--- src/rtl/memory_ctrl.sv ---
// Save/recall sequencer for the 4-digit snapshot register.
// It drives the register's hold control and selects live or stored digits for the display.
module memory_ctrl #(
  parameter int RECALL_CYCLES = 200,
  parameter int TMR_W         = 8
) (
  input  logic       clk,
  input  logic       rst_n,
  input  logic       btn_save,
  input  logic       btn_recall,
  input  logic       btn_clear,
  input  logic [3:0] live0_in,
  input  logic [3:0] live1_in,
  input  logic [3:0] live2_in,
  input  logic [3:0] live3_in,
  input  logic [3:0] mem0_in,
  input  logic [3:0] mem1_in,
  input  logic [3:0] mem2_in,
  input  logic [3:0] mem3_in,
  output logic       memory,
  output logic [3:0] disp0,
  output logic [3:0] disp1,
  output logic [3:0] disp2,
  output logic [3:0] disp3,
  output logic       recall_active,
  output logic       mem_valid
);

  typedef enum logic [1:0] {
    TRACK   = 2'd0,
    CAPTURE = 2'd1,
    HOLD    = 2'd2,
    RECALL  = 2'd3
  } state_t;

  localparam logic [TMR_W-1:0] RELOAD = TMR_W'(RECALL_CYCLES - 1);

  state_t           state, state_nxt;
  logic [TMR_W-1:0] timer, timer_nxt;
  logic             mem_valid_nxt;
  logic             save_q, recall_q, clear_q;
  logic             save_p, recall_p, clear_p;

  assign save_p   = btn_save   & ~save_q;
  assign recall_p = btn_recall & ~recall_q;
  assign clear_p  = btn_clear  & ~clear_q;

  always_ff @(posedge clk or negedge rst_n) begin
    if (!rst_n) begin
      state     <= TRACK;
      timer     <= '0;
      mem_valid <= 1'b0;
      save_q    <= 1'b0;
      recall_q  <= 1'b0;
      clear_q   <= 1'b0;
    end else begin
      state     <= state_nxt;
      timer     <= timer_nxt;
      mem_valid <= mem_valid_nxt;
      save_q    <= btn_save;
      recall_q  <= btn_recall;
      clear_q   <= btn_clear;
    end
  end

  // Priority clear > save > recall; the timer only moves while in RECALL.
  always_comb begin
    state_nxt     = state;
    timer_nxt     = timer;
    mem_valid_nxt = mem_valid;
    if (clear_p) begin
      state_nxt     = TRACK;
      timer_nxt     = '0;
      mem_valid_nxt = 1'b0;
    end else begin
      case (state)
        TRACK: begin
          if (save_p) begin
            state_nxt     = HOLD;
            mem_valid_nxt = 1'b1;
          end
        end
        HOLD: begin
          if (save_p) begin
            state_nxt = CAPTURE;
          end else if (recall_p) begin
            state_nxt = RECALL;
            timer_nxt = RELOAD;
          end
        end
        CAPTURE: state_nxt = HOLD;
        RECALL: begin
          if (save_p)              state_nxt = CAPTURE;
          else if (recall_p)       state_nxt = HOLD;
          else if (timer == '0)    state_nxt = HOLD;
          else                     timer_nxt = timer - 1'b1;
        end
        default: state_nxt = TRACK;
      endcase
    end
  end

  // Decoded from the state register only, so the hold line cannot glitch.
  assign memory        = (state == HOLD) || (state == RECALL);
  assign recall_active = (state == RECALL);

  always_comb begin
    if (recall_active) begin
      disp0 = mem0_in;
      disp1 = mem1_in;
      disp2 = mem2_in;
      disp3 = mem3_in;
    end else begin
      disp0 = live0_in;
      disp1 = live1_in;
      disp2 = live2_in;
      disp3 = live3_in;
    end
  end

endmodule

--- config.mk ---
export PLATFORM = asap7
export DESIGN_NAME = memory_ctrl
export DESIGN_NICKNAME = d
export VERILOG_FILES = /design/src/rtl/memory_ctrl.sv
export SDC_FILE = /design/constraint.sdc
export NUM_CORES = 1
export LEC_CHECK = 0
export BUFFER_PORTS_ARGS = -buffer_cell BUFx2_ASAP7_75t_R
export CAP_MARGIN = 30
export CORE_ASPECT_RATIO = 0.6
export CORE_MARGIN = 1
export CORE_UTILIZATION = 31
export CORNER = WC
export DETAILED_ROUTE_END_ITERATION = 10
export GPL_TIMING_DRIVEN = 0
export PLACE_DENSITY = 0.55
export RECOVER_POWER = 25
export SKIP_LAST_GASP = 1
export SLEW_MARGIN = 30
export SYNTH_ARGS = -nofsm -noshare
export SYNTH_HDL_FRONTEND = slang
export SYNTH_SLANG_ARGS = --single-unit
--- constraint.sdc ---
# times in ps, capacitances in fF
create_clock -name clk -period 740 [get_ports clk]
set_input_delay 37 -clock clk [delete_from_list [all_inputs] [get_ports clk]]
set_output_delay 37 -clock clk [all_outputs]
set_load 1 [all_outputs]
==> impl_metrics.csv, run 1 <==
group,metric,value,unit
run_status,outcome,"finished, final reports clean",
power,p_comb_frac,0.415,
drt,dr.pass1.iters,4,
yosys,syn-cell-area,15.9,sq um
job,cap_violations,0,
worst_hold_path,whs_path_depth,2,
sta,hold_viol,0,
sta,relSlewSlack,0.689,
global_route,grt_overflow_total,0,
clocking,clk_latency,65,ps
final_layout,regArea,5.31,sq um
drt,drcViolationCount,0,
clocking,cts_tree,"done",
floorplanning,initial_core_util,0.321,
sta,finalCritPeriodShare,0.604,
global_route,grt_pass1_wl,648,um
yosys,avgSynthCellArea,0.131,sq um
sta,rsz0062_at_grt,"no",
global_route,grt_max_degree,15,
power,power_frac_clock,0.223,
worst_hold_path,hold_class,"in -> reg",
setup_path,arrival,410,ps
clocking,clkSlewWorstSetupHoldPaths,43,ps
power,pwr-share-seq,0.362,
drt,wl,419,um
power,p_sw_frac,0.341,
final_layout,final_nets,239,
floorplanning,coreArea,49.6,sq um
setup_path,reg2reg_to,"timer[7]",
placed_design,placed_cells,230,
setup_path,cp-end-kind,"output port",
floorplanning,die_h,7.55,um
placed_design,placed_cell_area,21.7,sq um
final_layout,layout-drive-gt1-share,0.547,
final_layout,antenna_cells,0,
clocking,cts_resized,0,
setup_path,cp_slowest_cell,"DFFASRHQNx1",
setup_path,worst_setup_path_start_kind,"flip-flop",
setup_path,path_max_fanout,10,
power,p_per_area,2510,mW/mm^2
clocking,cts.htree.levels,1,
placed_design,portBuffers,55,
drt,drt_iter0_markers,57,
setup_path,path_common_cell,"BUFx2",
sta,tightestPinTransition,99.4,ps
clocking,clkSinkCount,14,
floorplanning,rows,20,
yosys,ys_warn_count,1,
yosys,yosys.cell_types.count,29,
drt,antenna_left,0,
final_layout,final_cell_count_no_fill,241,
sta,finalSetupViolCount,0,
setup_path,r2r_start,"timer[0]",
drt,wl_per_cell,1.74,um
setup_path,crit_path_cell_trace,"BUFx6f > OR2x6 > INVx2 > BUFx2 > AND2x2 > AO21x1 > BUFx2",
floorplanning,ios,56,
sta,drv_slew,0,
setup_path,max_stage_delay,100,ps
sta,fin_crit,447,ps
power,p_switching,0.0000193,W
global_route,grt_pass1_vias,1430,
final_layout,fin_area,22.6,sq um
final_layout,synthToLayoutAreaGrowth,41.7,%
placed_design,place.gp.congestion,0.552,
setup_path,reg2reg_depth,4,
drt,vias_per_cell,6.27,
power,p_int,0.0000370,W
clocking,numCtsBuffers,3,
setup_path,path_class,"reg -> out",
power,leakage,253,nW
final_layout,num-fill-cells,249,
yosys,synth_seq_cells,14,
placed_design,hpwl,344,um
yosys,synth_seq_area_share,0.333,
setup_path,cp_data_required_time,703,ps
global_route,track_usage,0.0594,
clocking,clockBufferDepth,2,
clocking,clockRootBuffer,"BUFx2",
sta,max_freq,2240,MHz
yosys,synthCells,122,
setup_path,reg2reg_slack,366,ps
final_layout,multi_input_area,9.21,sq um
power,ir_worst_vdd,0.000721,V
sta,finClkSkew,6.76,ps
floorplanning,die_w,11.3,um
worst_hold_path,worstHoldStart,"btn_save",
sta,whs,8.15,ps
sta,tns,0,ps
worst_hold_path,whs_endpoint,"save_q",
floorplanning,dieArea,85.0,sq um
drt,vias,1512,
==> worst max-delay path by stage <==
stage                   from  cells past startpoint  slack [ps]       end
floorplan           timer[0]                      4         402  timer[3]
global placement    state[0]                      7         375  disp3[0]
detailed placement  timer[0]                      4         371  timer[3]
CTS                 state[1]                      7         294  disp2[2]
global route        state[1]                      7         278  disp3[2]
finish              state[1]                      7         293  disp3[0]
==> layout by cell type, fill, tap and decap left out, types with 2 or more instances in the layout <==
cell,Yosys,routed
BUFx3,2,2
AOI21x1,3,3
OA21x2,4,4
AND3x1,3,3
AOI22x1,5,5
BUFx2,3,68
AND2x2,19,19
OA22x2,3,3
AO21x1,21,21
OA211x2,4,4
NAND2x1,2,2
AO221x1,4,4
OR3x1,3,3
AND4x1,6,6
DFFASRHQNx1,14,14
TIEHIx1,1,14
INVx1,11,11
BUFx6f,3,3
==> logic make-up after synthesis <==
logic type,synth area share
AO/OA/AOI/OAI,0.357
AND/OR/NAND/NOR,0.221
buffers and inverters,0.0860
flip-flops,0.333
other,0.00274
==> critical path: cells and delay by family (launching register included) <==
kind / cells / cell delay [ps]
and+or+nand+nor: 2 / 81
DFF: 1 / 100
AOI/OAI and AO/OA: 1 / 23
buffers and inverters: 4 / 138
==> through the flow <==
stage / utilization / worst slack [ps] / total power, W
2_1_floorplan: - / 402 / 0.0000362
3_3_place_gp: 0.437 / 375 / 0.0000436
3_5_place_dp: 0.437 / 371 / 0.0000438
4_1_cts: 0.456 / 294 / 0.0000568
5_1_grt: 0.456 / 278 / 0.0000587
6_report: 0.456 / 293 / 0.0000566
==> cell type report <==
cell class	count	area share
sequential	14	0.235
tap	40	0.0516
timing repair buffer	62	0.200
tie	14	0.0271
buffer	8	0.0368
clock buffer	4	0.0174
multi-input combinational	87	0.408
inverter	12	0.0239
==> sequential cells by signal (all words and copies together) (netlist names) <==
name and count:
clear_q 1, recall_q 1, timer 8, save_q 1
state 2, mem_valid 1
==> cells in the mapped netlist <==
master | instances | area [sq um]
INVx1 | 11 | 0.481
OR3x1 | 3 | 0.262
OA21x2 | 4 | 0.408
AO21x2 | 1 | 0.102
OA22x2 | 3 | 0.437
AO21x1 | 21 | 1.84
AOI21x1 | 3 | 0.350
AND5x1 | 1 | 0.117
AND2x2 | 19 | 1.66
DFFASRHQNx1 | 14 | 5.31
AND3x1 | 3 | 0.262
NAND2x1 | 2 | 0.175
AO221x1 | 4 | 0.583
TIEHIx1 | 1 | 0.0437
AOI211x1 | 1 | 0.175
BUFx6f | 3 | 0.437
AO22x1 | 1 | 0.131
AND4x2 | 1 | 0.117
AND4x1 | 6 | 0.612
AOI22x1 | 5 | 0.729
OAI21x1 | 1 | 0.117
OR2x6 | 1 | 0.175
AO211x2 | 1 | 0.233
BUFx3 | 2 | 0.175
OA211x2 | 4 | 0.467
BUFx2 | 3 | 0.219
AO32x1 | 1 | 0.117
INVx2 | 1 | 0.0583
NAND2x2 | 1 | 0.146
==> power by group through the flow <==
stage	clock network (W)	logic, W	registers [W]
floorplan	0	0.0000157	0.0000205
global placement	0	0.0000227	0.0000209
detailed placement	0	0.0000229	0.0000209
CTS	0.0000129	0.0000235	0.0000205
global route	0.0000135	0.0000246	0.0000207
finish	0.0000126	0.0000235	0.0000205
==> what timing repair did <==
| item | 4_1_cts | 5_1_grt |
|---|---|---|
| hold endpoints to repair | 17 | 0 |
| hold buffers | 7 | 0 |
| setup buffers | 0 | 0 |
==> metal layers <==
metal  up-vias  global-route usage  routed length [um]
M1         586                   -                   -
M2         784               0.137                 160
M3         103               0.109                 182
M4          39              0.0314                  51
M5           0              0.0150                  24
M6           0                   0                   0
M7           -                   0                   0
Power figures use the tool's default switching activity.
==> run 2, diff against run 1 <==
--- a/config.mk
+++ b/config.mk
@@ -5,6 +5,7 @@
 export SDC_FILE = /design/constraint.sdc
 export NUM_CORES = 1
 export LEC_CHECK = 0
+export ABC_AREA = 1
 export BUFFER_PORTS_ARGS = -buffer_cell BUFx2_ASAP7_75t_R
 export CAP_MARGIN = 30
 export CORE_ASPECT_RATIO = 0.6
@@ -13,7 +14,7 @@
 export CORNER = WC
 export DETAILED_ROUTE_END_ITERATION = 10
 export GPL_TIMING_DRIVEN = 0
-export PLACE_DENSITY = 0.55
+export PLACE_DENSITY = 0.54
 export RECOVER_POWER = 25
 export SKIP_LAST_GASP = 1
 export SLEW_MARGIN = 30
==> constraint.sdc (replaced) <==
# times in ps, capacitances in fF
create_clock -name clk -period 430 [get_ports clk]
set_input_delay 21.5 -clock clk [delete_from_list [all_inputs] [get_ports clk]]
set_output_delay 21.5 -clock clk [all_outputs]
set_load 1 [all_outputs]
==> impl_metrics.csv, run 2 <==
group,metric,value,unit
run_status,outcome,"finished, final reports clean",
power,p_comb_frac,0.686,
clocking,cts.htree.levels,1,
sta,drv_slew,0,
sta,finalCritPeriodShare,0.949,
worst_hold_path,hold_class,"in -> async",
yosys,avgSynthCellArea,0.119,sq um
floorplanning,die_h,7.95,um
clocking,clockBufferDepth,2,
sta,rsz0062_at_grt,"no",
yosys,ys_top_cells_by_area,"DFFASRHQNx1, NAND2x1, AND2x2, OAI21x1, AO21x1",
clocking,clkSinkCount,14,
clocking,clockRootBuffer,"BUFx2",
power,pwr-share-seq,0.218,
drt,dr.pass1.iters,2,
drt,m4_length,49,um
final_layout,final_cell_count_no_fill,279,
power,p_sw_frac,0.455,
floorplanning,die_w,11.9,um
yosys,synth_seq_cells,14,
final_layout,final_common_cell,"BUFx2",
yosys,synthCells,154,
setup_path,worst_setup_path_start_kind,"flip-flop",
drt,drt_iter0_markers,40,
placed_design,hpwl,352,um
final_layout,synthToLayoutAreaGrowth,39.2,%
setup_path,startpoint,"state[1]",
global_route,grt_overflow_total,0,
power,ir_worst_vdd,0.00255,V
job,cap_violations,0,
floorplanning,dieArea,94.7,sq um
setup_path,reg2reg_slack,39,ps
setup_path,reg2reg_to,"timer[6]",
global_route,grt_pass1_wl,685,um
drt,vias,1569,
sta,hold_viol,0,
drt,vias_per_cell,5.62,
setup_path,reg2reg_depth,8,
yosys,synth_top_area_frac,0.290,
yosys,synthTopCellsByCount,"NAND2x1, AND2x2, AO21x1",
yosys,synth_seq_area_share,0.290,
power,p_int,0.000124,W
setup_path,r2r_start,"state[1]",
final_layout,layout_common_cells,"BUFx2, NAND2x1, AND2x2",
yosys,ys_warn_count,1,
drt,drcViolationCount,0,
drt,wl,438,um
setup_path,cp_data_required_time,409,ps
final_layout,top_regs,"timer x8, state x2",
floorplanning,coreArea,56.0,sq um
drt,m3_length,155,um
yosys,yosysMostFrequentCell,"NAND2x1",
final_layout,regArea,5.31,sq um
setup_path,arrival,387,ps
setup_path,path_max_fanout,10,
clocking,numCtsBuffers,3,
drt,antenna_left,0,
power,leakage,259,nW
floorplanning,initial_core_util,0.326,
sta,finalSetupViolCount,0,
global_route,grt_pass1_vias,1534,
clocking,cts_tree,"done",
final_layout,multi_input_area,11.6,sq um
placed_design,placed_cells,264,
global_route,track_usage,0.0578,
sta,tightestPinTransition,144,ps
drt,wl_per_cell,1.57,um
final_layout,final_nets,275,
final_layout,top_register,"timer",
sta,relSlewSlack,0.551,
sta,finClkSkew,5.17,ps
final_layout,num-fill-cells,308,
yosys,yosys.cell_types.count,22,
power,p_switching,0.000104,W
power,power_frac_clock,0.096,
clocking,clkSlewWorstSetupHoldPaths,42,ps
yosys,synth_top_area_cell,"DFFASRHQNx1",
floorplanning,rows,21,
final_layout,antenna_cells,0,
sta,max_freq,2450,MHz
yosys,async_reset_ff_frac,1.00,
global_route,grt_max_degree,15,
yosys,syn-cell-area,18.3,sq um
setup_path,path_class,"reg -> out",
drt,m2_length,201,um
setup_path,cp-end-kind,"output port",
placed_design,place.gp.congestion,0.516,
yosys,ys.flop_type,"DFFASRHQNx1",
sta,fin_crit,408,ps
final_layout,largest_reg_flops,8,
final_layout,layout-drive-gt1-share,0.460,
sta,tns,0,ps
power,p_per_area,8940,mW/mm^2
clocking,clk_latency,64,ps
floorplanning,ios,56,
placed_design,portBuffers,55,
==> run 2: cells by family after synthesis <==
kind of cell	Yosys count	synth area share
other	1	0.00239
XOR/XNOR	1	0.00877
flip-flops	14	0.290
buffers and inverters	23	0.0742
AND/OR/NAND/NOR	66	0.340
AO/OA/AOI/OAI	49	0.285
==> run 2: how the worst max path moves through the flow <==
stage / cells after the start / slack (ps) / end
4_1_cts: 7 / 10 / timer[6]
2_1_floorplan: 6 / 53 / timer[0]
3_3_place_gp: 6 / 13 / timer[2]
3_5_place_dp: 6 / 13 / timer[2]
5_1_grt: 6 / 7 / disp1[0]
6_report: 6 / 22 / disp1[1]
==> run 2: metrics by stage <==
step / cell area (sq um) / util / worst slack (ps) / total power [W] / hold WS [ps]
floorplan: 18.9 / - / 52.6 / 0.000167 / -6.75
global placement: 24.1 / 0.430 / 12.8 / 0.000201 / 33.9
detailed placement: 24.1 / 0.430 / 13.3 / 0.000201 / 34.1
CTS: 25.2 / 0.450 / 9.97 / 0.000226 / 2.96
global route: 25.4 / 0.454 / 6.61 / 0.000239 / 6.05
finish: 25.4 / 0.454 / 21.7 / 0.000227 / 3.30
==> run 2: what timing repair did <==
item,in CTS,in global routing
gates resized for setup,0,2
setup endpoints to repair,16,17
endpoints found under the hold margin,17,0
setup buffers,2,1
hold buffers,8,0
==> run 2: area by class of cell <==
class / instances / share of cell area
Multi-Input combinational cell: 116 / 0.455
Tap cell: 42 / 0.0481
Inverter: 17 / 0.0321
Timing Repair Buffer: 66 / 0.193
Clock buffer: 4 / 0.0155
Tie cell: 14 / 0.0241
Sequential cell: 14 / 0.209
Buffer: 6 / 0.0241
==> run 2: critical path, stage by stage, from the launching register on <==
cell and delay [ps]:
DFFASRHQNx1 114, NOR2x1 36, BUFx6f 39, INVx1 17, BUFx2 46, AO21x1 38, BUFx2 31
==> run 2: power by group through the flow <==
stage                     clock network [W]  logic [W]  registers (W)
after detailed placement                  0   0.000149      0.0000523
final                             0.0000219   0.000156      0.0000497
after floorplan                           0   0.000116      0.0000509
after global placement                    0   0.000149      0.0000524
after global routing              0.0000231   0.000165      0.0000504
after CTS                         0.0000224   0.000154      0.0000497
==> run 2: per-layer routing <==
layer	up-vias	track usage	share of wire
M7	-	0	0
M6	0	0	0
M5	2	0.0156	0.073
M4	39	0.0241	0.11
M3	92	0.0910	0.35
M2	791	0.154	0.46
M1	645	-	-
==> run 3, diff against run 2 <==
--- a/config.mk
+++ b/config.mk
@@ -8,7 +8,7 @@
 export ABC_AREA = 1
 export BUFFER_PORTS_ARGS = -buffer_cell BUFx2_ASAP7_75t_R
 export CAP_MARGIN = 30
-export CORE_ASPECT_RATIO = 0.6
+export CORE_ASPECT_RATIO = 1.25
 export CORE_MARGIN = 1
 export CORE_UTILIZATION = 31
 export CORNER = WC
==> impl_metrics.csv, run 3 (synthesis results as in run 2) <==
group,metric,value,unit
drt,m4_length,39,um
final_layout,top_regs,"timer x8, state x2",
setup_path,cp_slowest_cell,"DFFASRHQNx1",
global_route,grt_pass1_vias,1535,
sta,relSlewSlack,0.549,
global_route,grt_max_degree,15,
worst_hold_path,hold_class,"in -> async",
job,cap_violations,0,
setup_path,critPathTopFamily,"compound AO/OA/AOI/OAI gates",
floorplanning,coreArea,56.9,sq um
placed_design,place.gp.congestion,0.520,
global_route,grt_overflow_total,0,
clocking,numCtsBuffers,3,
final_layout,layout-drive-gt1-share,0.458,
clocking,clkSlewWorstSetupHoldPaths,40,ps
sta,finalCritPeriodShare,0.950,
sta,fin_crit,408,ps
drt,antenna_left,0,
drt,wl,410,um
final_layout,final_common_cell,"BUFx2",
placed_design,hpwl,334,um
power,p_switching,0.000101,W
drt,vias,1504,
setup_path,max_stage_delay,104,ps
setup_path,path_common_cell,"AOI21x1",
drt,drcViolationCount,0,
setup_path,arrival,443,ps
power,ir_worst_vdd,0.00135,V
drt,drt_iter0_markers,16,
clocking,clk_latency,62,ps
drt,vias_per_cell,5.05,
final_layout,antenna_cells,0,
sta,rsz0062_at_grt,"no",
floorplanning,die_h,10.6,um
drt,wl_per_cell,1.38,um
final_layout,layout_common_cells,"BUFx2, NAND2x1, AND2x2",
sta,hold_viol,0,
floorplanning,die_w,8.87,um
floorplanning,rows,31,
drt,top_layer,"M5",
setup_path,cp_data_required_time,465,ps
run_status,outcome,"finished, final reports clean",
sta,tightestPinTransition,144,ps
final_layout,top_register,"timer",
power,p_per_area,8410,mW/mm^2
drt,m2_length,145,um
floorplanning,initial_core_util,0.321,
setup_path,cp-end-kind,"flip-flop",
floorplanning,ios,56,
clocking,clkSinkCount,14,
clocking,cts_tree,"done",
placed_design,portBuffers,55,
clocking,clockBufferDepth,2,
power,power_frac_clock,0.069,
sta,tns,0,ps
final_layout,final_nets,275,
clocking,clockRootBuffer,"BUFx2",
setup_path,path_buf_inv,2,
sta,whs,6.43,ps
setup_path,worst_setup_path_start_kind,"flip-flop",
power,leakage,251,nW
clocking,cts.htree.levels,1,
power,pwr-share-seq,0.229,
floorplanning,dieArea,93.9,sq um
sta,drv_slew,0,
power,p_comb_frac,0.702,
drt,dr.pass1.iters,2,
drt,m3_length,197,um
final_layout,largest_reg_flops,8,
global_route,track_usage,0.0551,
power,p_sw_frac,0.466,
setup_path,path_max_fanout,9,
sta,max_freq,2450,MHz
global_route,grt_pass1_wl,668,um
sta,finalSetupViolCount,0,
setup_path,crit_path_cell_trace,"BUFx2 > AOI21x1 > AOI21x1 > BUFx6f > AOI21x1 > NAND2x1 > NAND2x1",
final_layout,synthToLayoutAreaGrowth,40.5,%
sta,finClkSkew,5.73,ps
setup_path,path_class,"reg -> reg",
power,p_int,0.000115,W
==> run 3: final timing paths <==
path,startpoint,endpoint,slack [ps],depth (start not counted)
setup / recovery,state[1],timer[7],22,7
hold / removal,rst_n,state[0],6,3
setup reg to reg,state[1],timer[7],22,7
hold reg to reg,timer[7],timer[7],112,3
max in group asynchronous,rst_n,timer[2],391,3
min in group clk,btn_recall,recall_q,11,3
==> run 3: final cells by class <==
type / count / area, sq um
tie cells: 14 / 0.612
flip-flops and latches: 14 / 5.31
well taps: 62 / 1.81
plain buffers: 6 / 0.539
repair buffers: 66 / 4.81
fillers: 342 / 31.3
multi-input cells: 116 / 11.6
clock buffers: 3 / 0.219
inverters: 17 / 0.816
==> run 3: power groups by stage <==
stage | registers [W] | clock network, W | logic [W]
after floorplan | 0.0000509 | 0 | 0.000116
after global placement | 0.0000525 | 0 | 0.000148
after detailed placement | 0.0000525 | 0 | 0.000148
after CTS | 0.0000496 | 0.0000157 | 0.000153
after global routing | 0.0000502 | 0.0000162 | 0.000161
final | 0.0000494 | 0.0000149 | 0.000152
==> run 3: per-stage QoR <==
| stage | cell area [sq um] | utilization | setup WS (ps) | total power, W | std cells |
|---|---|---|---|---|---|
| global placement | 24.7 | 0.433 | 12.7 | 0.000200 | 284 |
| CTS | 25.7 | 0.451 | 17.0 | 0.000219 | 298 |
| detailed placement | 24.7 | 0.433 | 14.3 | 0.000200 | 284 |
| floorplan | 18.9 | - | 52.6 | 0.000167 | 167 |
| finish | 25.7 | 0.451 | 21.5 | 0.000216 | 298 |
| global route | 25.7 | 0.451 | 4.18 | 0.000228 | 298 |
==> run 3: routing by layer <==
layer | GRT usage | vias to the layer above
M1 | - | 644
M2 | 0.111 | 760
M3 | 0.115 | 67
M4 | 0.0195 | 33
M5 | 0.0210 | 0
M6 | 0 | 0
M7 | 0 | -
==> run 3: timing repair <==
action,4_1_cts,5_1_grt
endpoints found under the setup margin,16,0
gates resized for setup,0,0
endpoints found under the hold margin,17,0
setup buffers,3,0
hold buffers,8,0
==> run 3: worst min-delay path, delay by kind of cell <==
kind / cells / cell delay [ps]
buffers and inverters: 3 / 99
